==> src/rtl/seven_seg_scanner_pkg.sv <==
// Shared constants for the seven-segment scanner: digit count, segment codes and off patterns.
// Segment codes are active-low and packed {g,f,e,d,c,b,a}.
package sevseg_pkg;

   localparam int NUM_DIGITS = 8;

   localparam logic [6:0] SEG_OFF = 7'h7F;
   localparam logic [7:0] AN_OFF  = 8'hFF;

   localparam logic [6:0] SEG_LUT [16] = '{
      7'h40, 7'h79, 7'h24, 7'h30, 7'h19, 7'h12, 7'h02, 7'h78,
      7'h00, 7'h10, 7'h08, 7'h03, 7'h46, 7'h21, 7'h06, 7'h0E
   };

endpackage

==> src/rtl/seven_seg_scanner_hex_to_7seg.sv <==
// Combinational hex nibble to active-low seven-segment code.
module hex_to_7seg
   import sevseg_pkg::*;
(
   input  logic [3:0] nibble,
   output logic [6:0] seg
);

   always_comb begin
      seg = SEG_LUT[nibble];
   end

endmodule

==> src/rtl/seven_seg_scanner.sv <==
// Eight-digit multiplexed seven-segment driver with frame-aligned display updates.
// Define SEVSEG_BLANK_EN to blank leading zero digits (digit 0 always stays lit).
module seven_seg_scanner
   import sevseg_pkg::*;
#(
   parameter int DIGIT_TICKS = 100000
)(
   input  logic        clk,
   input  logic        rst,
   input  logic        wr_en,
   input  logic [31:0] wr_data,
   output logic [6:0]  cathode,
   output logic [7:0]  anode,
   output logic        frame_done,
   output logic [31:0] shown_value
);

   localparam int TICK_W = $clog2(DIGIT_TICKS + 1);
   localparam logic [TICK_W-1:0] TICK_LAST = TICK_W'(DIGIT_TICKS - 1);

   logic [TICK_W-1:0] tick_cnt_q, tick_cnt_d;
   logic [2:0]        digit_q, digit_d;
   logic [31:0]       disp_q, disp_d;
   logic [31:0]       pend_q, pend_d;
   logic              pend_valid_q, pend_valid_d;
   logic [6:0]        cathode_q, cathode_d;
   logic [7:0]        anode_q, anode_d;
   logic              frame_done_q, frame_done_d;

   logic              tick_wrap;
   logic              frame_wrap;
   logic              blank;
   logic [6:0]        seg_code;

   hex_to_7seg u_hex_to_7seg (
      .nibble (disp_q[{digit_q, 2'b00} +: 4]),
      .seg    (seg_code)
   );

`ifdef SEVSEG_BLANK_EN
   logic [2:0] msd;

   // Highest nonzero nibble; an all-zero value still keeps digit 0 lit.
   always_comb begin
      msd = 3'd0;
      for (int i = 1; i < NUM_DIGITS; i++) begin
         if (disp_q[4*i +: 4] != 4'h0) msd = 3'(i);
      end
      blank = (digit_q > msd);
   end
`else
   always_comb begin
      blank = 1'b0;
   end
`endif

   always_comb begin
      tick_wrap    = (tick_cnt_q == TICK_LAST);
      frame_wrap   = tick_wrap && (digit_q == 3'(NUM_DIGITS - 1));

      tick_cnt_d   = tick_wrap ? '0 : tick_cnt_q + 1'b1;
      digit_d      = tick_wrap ? digit_q + 3'd1 : digit_q;
      disp_d       = disp_q;
      pend_d       = pend_q;
      pend_valid_d = pend_valid_q;

      // Commit uses the old pend; a write on the wrap cycle waits for the next frame.
      if (frame_wrap && pend_valid_q) begin
         disp_d       = pend_q;
         pend_valid_d = 1'b0;
      end
      if (wr_en) begin
         pend_d       = wr_data;
         pend_valid_d = 1'b1;
      end

      frame_done_d = frame_wrap;
      anode_d      = blank ? AN_OFF  : ~(8'b1 << digit_q);
      cathode_d    = blank ? SEG_OFF : seg_code;
   end

   always_ff @(posedge clk) begin
      if (rst) begin
         tick_cnt_q   <= '0;
         digit_q      <= 3'd0;
         disp_q       <= 32'h0;
         pend_q       <= 32'h0;
         pend_valid_q <= 1'b0;
         cathode_q    <= SEG_OFF;
         anode_q      <= AN_OFF;
         frame_done_q <= 1'b0;
      end else begin
         tick_cnt_q   <= tick_cnt_d;
         digit_q      <= digit_d;
         disp_q       <= disp_d;
         pend_q       <= pend_d;
         pend_valid_q <= pend_valid_d;
         cathode_q    <= cathode_d;
         anode_q      <= anode_d;
         frame_done_q <= frame_done_d;
      end
   end

   assign cathode     = cathode_q;
   assign anode       = anode_q;
   assign frame_done  = frame_done_q;
   assign shown_value = disp_q;

endmodule

==> config.mk <==
export PLATFORM = asap7
export DESIGN_NAME = seven_seg_scanner
export DESIGN_NICKNAME = d
export VERILOG_FILES = /design/src/rtl/seven_seg_scanner_pkg.sv /design/src/rtl/seven_seg_scanner_hex_to_7seg.sv /design/src/rtl/seven_seg_scanner.sv
export SDC_FILE = /design/constraint.sdc
export NUM_CORES = 1
export LEC_CHECK = 0
export BUFFER_PORTS_ARGS = -buffer_cell BUFx2_ASAP7_75t_R
export CORE_ASPECT_RATIO = 1.1
export CORE_MARGIN = 1.2
export CORE_UTILIZATION = 50
export CORNER = WC
export CTS_BUF_LIST = BUFx4_ASAP7_75t_R
export DETAILED_ROUTE_END_ITERATION = 10
export GPL_TIMING_DRIVEN = 1
export PLACE_DENSITY = 0.83
export RECOVER_POWER = 25
export SETUP_SLACK_MARGIN = 40.0
export SKIP_LAST_GASP = 1
export SYNTH_ARGS = -nofsm -noshare
export SYNTH_HDL_FRONTEND = slang
export SYNTH_HIERARCHICAL = 1
export SYNTH_MINIMUM_KEEP_SIZE = 0
export SYNTH_SLANG_ARGS = --single-unit
==> constraint.sdc <==
# times in ps, capacitances in fF
create_clock -name clk -period 1530 [get_ports clk]
set_input_delay 153 -clock clk [delete_from_list [all_inputs] [get_ports clk]]
set_output_delay 153 -clock clk [all_outputs]
set_load 5 [all_outputs]
==> metrics.md <==
| Metric | Value |
|---|---|
| Largest family of logic cells by synthesized area | compound AO/OA/AOI/OAI gates |
| Reg2reg path depth | 9 |
| Biggest area consumer among synthesized cells | DFFHQNx1_ASAP7_75t_R |
| Post-CTS clock slew at the launch and capture registers of the worst setup and hold paths | 45 ps |
| Compound-gate portion of the synthesized area | 23.6% |
| Detail-routed net length per standard cell | ~1.9 µm |
| Peak ir drop on the vdd network | 0.000747 V |
| Cells taking the most area after synthesis | DFFHQNx1_ASAP7_75t_R, AOI221x1_ASAP7_75t_R, BUFx2_ASAP7_75t_R |
| Violations in the final reports | slew limit |
| Critical Path Fanout Max | 20 |
| Post-cts hold buffer count | 0 |
| Port bufs | ~80 |
| Worst Max-Slew Pin Slew | 352 ps |
| Top cell type's share of synthesized area | between 40% and 50% |
| Portion of the clock cycle consumed by the worst path in the final layout | 41.3% |
| Top achievable clock speed | 1580 MHz |
| Number of top-level pins | 83 |
| Synthesized-area fraction occupied by and/or/nand/nor cells | between 20% and 30% |
| Total length of routed wires | 1220 µm |
| Total Negative Setup Slacks | 0 ps |
| TritonRoute pass-1 iters | 4 |
| Cell breakdown of the critical path | INVx1 > AO21x1 > OA222x2 > AOI22x1 > INVx4 > AND2x4 > AO32x1 > AO21x2 > OR2x2 |
| Path type of the worst min-delay path | reg -> reg |
| Grt ovf | 0 |
| DIE HEIGHT | 14.8 µm |
| Antenna cells | 0 |
| Crit start category | flop |
| Type of destination of the critical path | flop |
| Final Max Slew Viols | between 40 and 50 |
| Total number of clock tree sinks | approximately 100 |
| Tmin final | 632 ps |
| Worst hold-check slack | 90.0 ps |
| # DRC | 0 |
| Setup bufs post-CTS | 0 |
| Leakage power | a little over 900 nW |
| Max-Slew Margin vs Limit | -10.0% |
| Sequential fraction of the synthesis area | approximately 42% |
| Final weighted congestion in routability-driven placement | around 0.57 |
| Detail-routed via count per cell | 7.14 |
| Post-DP HPWL | 915 µm |
| Adder-cell share of the synthesized area | 0.188% |
| Arrival time reported for the critical path endpoint | 729 ps |
| Layout Area Growth over Synthesis | 6.77% |
| Per-instance average area after synthesis | 0.135 µm² |
| Post-route non-filler standard cell count | 636 |
| Pre-CTS WS | 906 ps |
| Detailed-route via count | 4543 |
| Count of synthesis-stage warnings from yosys | 33 |
| Register bit count reported by yosys | 101 |
| Cell at the root of the clock tree | BUFx4_ASAP7_75t_R |
| Pwr/cell area | 1370 nW/µm² |
| Run status | complete, but fails checks |
| Final Worst Setup Slack | 898 ps |
| Worst-Skew Late Latency | 99 ps |
| Fill cell total of the finished layout | 685 |
| Number of failing setup endpoints in the final timing report | 0 |
| Cell area after technology mapping | around 70 µm² |
| Core outline area | ~140 µm² |
| 1st-iter DRT viols | 160 |
| Longest Clk Path Bufs | 2 |
| Net count of the mapped netlist | 552 |
| Synthesized instance count | 517 |
| Number of routed nets with antenna violations | 0 |
| Site Rows | 45 |
| Maximum capacitance violations | 0 |
| First-pass GRT wire length | between 1500 and 2000 µm |
| Unrepaired setup endpoints after global routing | false |
| Yosys cell types | 45 |
| DIE WIDTH | 13.7 µm |
| Parity-gate share of the synthesized area counting xor and xnor cells | roughly 1.6% |
| Data required time of the worst path | 1627 ps |
| Die ar. | ~200 µm² |
| Starting utilization of the core area | 51.3% |
| Pin count of the biggest net entering global routing | 41 |
| Hold Path Stages | 1 |
| Number of gates resized after CTS | 0 |
| CTS tree | built |
| Area occupied by multi-input gates | 32.3 µm² |
| DP Cell Count | 620 |
| Clock H-tree levels | 3 |
| GRT Overall Usage | 7.40% |
| Storage element area | 29.5 µm² |
| Standard cell with the maximum stage delay on the critical path | DFFHQNx1_ASAP7_75t_R |
| TritonCTS Buffers | 9 |
| Critical path type | reg -> reg |
| Final hold viol count | 0 |
| Ratio of cells with drive above 1 in the final layout | 36.8% |
| Final net count | 576 |
| Maximum clock skew at final layout | about 8.0 ps |
| Worst path max stage delay | 182 ps |
| Internal reg-to-reg setup slack | 898 ps |
| Via count of the first global-routing pass | 4134 |
==> critical path: cells and delay by family (launching register included) <==
kind                   cells  cell delay, ps
buffers and inverters      2             133
and+or+nand+nor            2              74
DFF                        1             182
AOI/OAI and AO/OA          5             241
==> per-layer routing <==
metal | up-vias | track usage, % | wire length (µm)
M7 | - | 0 | 0
M6 | 0 | 0 | 0
M5 | 0 | 3.04 | 63
M4 | 66 | 2.48 | 96
M3 | 272 | 14.5 | 593
M2 | 2403 | 16.1 | 462
M1 | 1802 | - | -
==> cells in the mapped netlist (all sizes together) <==
master / number
OR2: 15
AND5: 1
OA31: 1
NOR3: 1
NOR2: 8
AO21: 15
OAI22: 2
MAJ: 1
XOR2: 6
NAND2: 44
AND4: 1
AO32: 1
OA22: 1
AO22: 2
AND2: 16
OAI21: 10
INV: 60
DFFHQN: 101
AOI21: 1
AOI22: 1
OA211: 37
OR4: 6
AND3: 47
AOI211: 2
OA222: 2
OA21: 8
OR5: 4
XNOR2: 1
AO31: 1
AOI221: 32
BUF: 72
AO221: 1
OR3: 16
==> area by class of cell <==
type                            count  area share [%]
Clock inverter                      7           0.702
Timing Repair Buffer               85            8.29
Inverter                           60            3.65
Clock buffer                        9            1.23
Multi-Input combinational cell    284            43.2
Tap cell                           90            3.51
Sequential cell                   101            39.4
==> kinds of logic after synthesis <==
kind of cell    count (synthesis)
simple gates                  159
buf+inv                       132
compound gates                117
flops                         101
xor+xnor                        7
fa+ha+maj                       1
==> layout by cell type (no fill, tap or decap), drive strengths merged <==
cell type | netlist | final
OA211 | 37 | 37
AO221 | 1 | 1
AOI22 | 1 | 1
OR2 | 15 | 15
OA31 | 1 | 1
DFFHQN | 101 | 101
BUF | 72 | 94
OR4 | 6 | 6
XNOR2 | 1 | 1
NOR2 | 8 | 8
NAND2 | 44 | 44
OAI22 | 2 | 2
AND4 | 1 | 1
AOI211 | 2 | 2
OR5 | 4 | 4
MAJ | 1 | 1
AND2 | 16 | 16
OA21 | 8 | 8
AND3 | 47 | 47
AO32 | 1 | 1
OA222 | 2 | 2
OAI21 | 10 | 10
INV | 60 | 67
AND5 | 1 | 1
XOR2 | 6 | 6
AO31 | 1 | 1
AOI21 | 1 | 1
NOR3 | 1 | 1
AO22 | 2 | 2
OA22 | 1 | 1
AO21 | 15 | 15
AOI221 | 32 | 32
OR3 | 16 | 16
==> worst paths after layout <==
| kind | start | to |
|---|---|---|
| hold / removal | shown_value[28] | shown_value[28] |
| setup / recovery | digit_q[1] | cathode[0] |
| hold reg to reg | shown_value[28] | shown_value[28] |
| setup reg to reg | digit_q[1] | cathode[0] |
==> stage by stage <==
stage	utilization (%)	area [µm²]	power (W)
after floorplan	-	70.0	0.0000742
after global placement	53.7	73.3	0.0000745
after detailed placement	53.7	73.3	0.0000746
after CTS	54.8	74.7	0.000102
after global routing	54.8	74.7	0.000105
final	54.8	74.7	0.000102
==> flip-flops by register name, summed over array words and instances, names as in the netlist <==
signal and flops:
tick_cnt_q 17, shown_value 32, anode 8, frame_done 1, pend_q 32, digit_q 3, cathode 7, pend_valid_q 1
==> power breakdown <==
group | internal, W | switching, W
clock | 0.00000983 | 0.0000205
combinational | 0.00000369 | 0.00000361
sequential | 0.0000626 | 0.00000120
(Power assumes the default switching activity.)
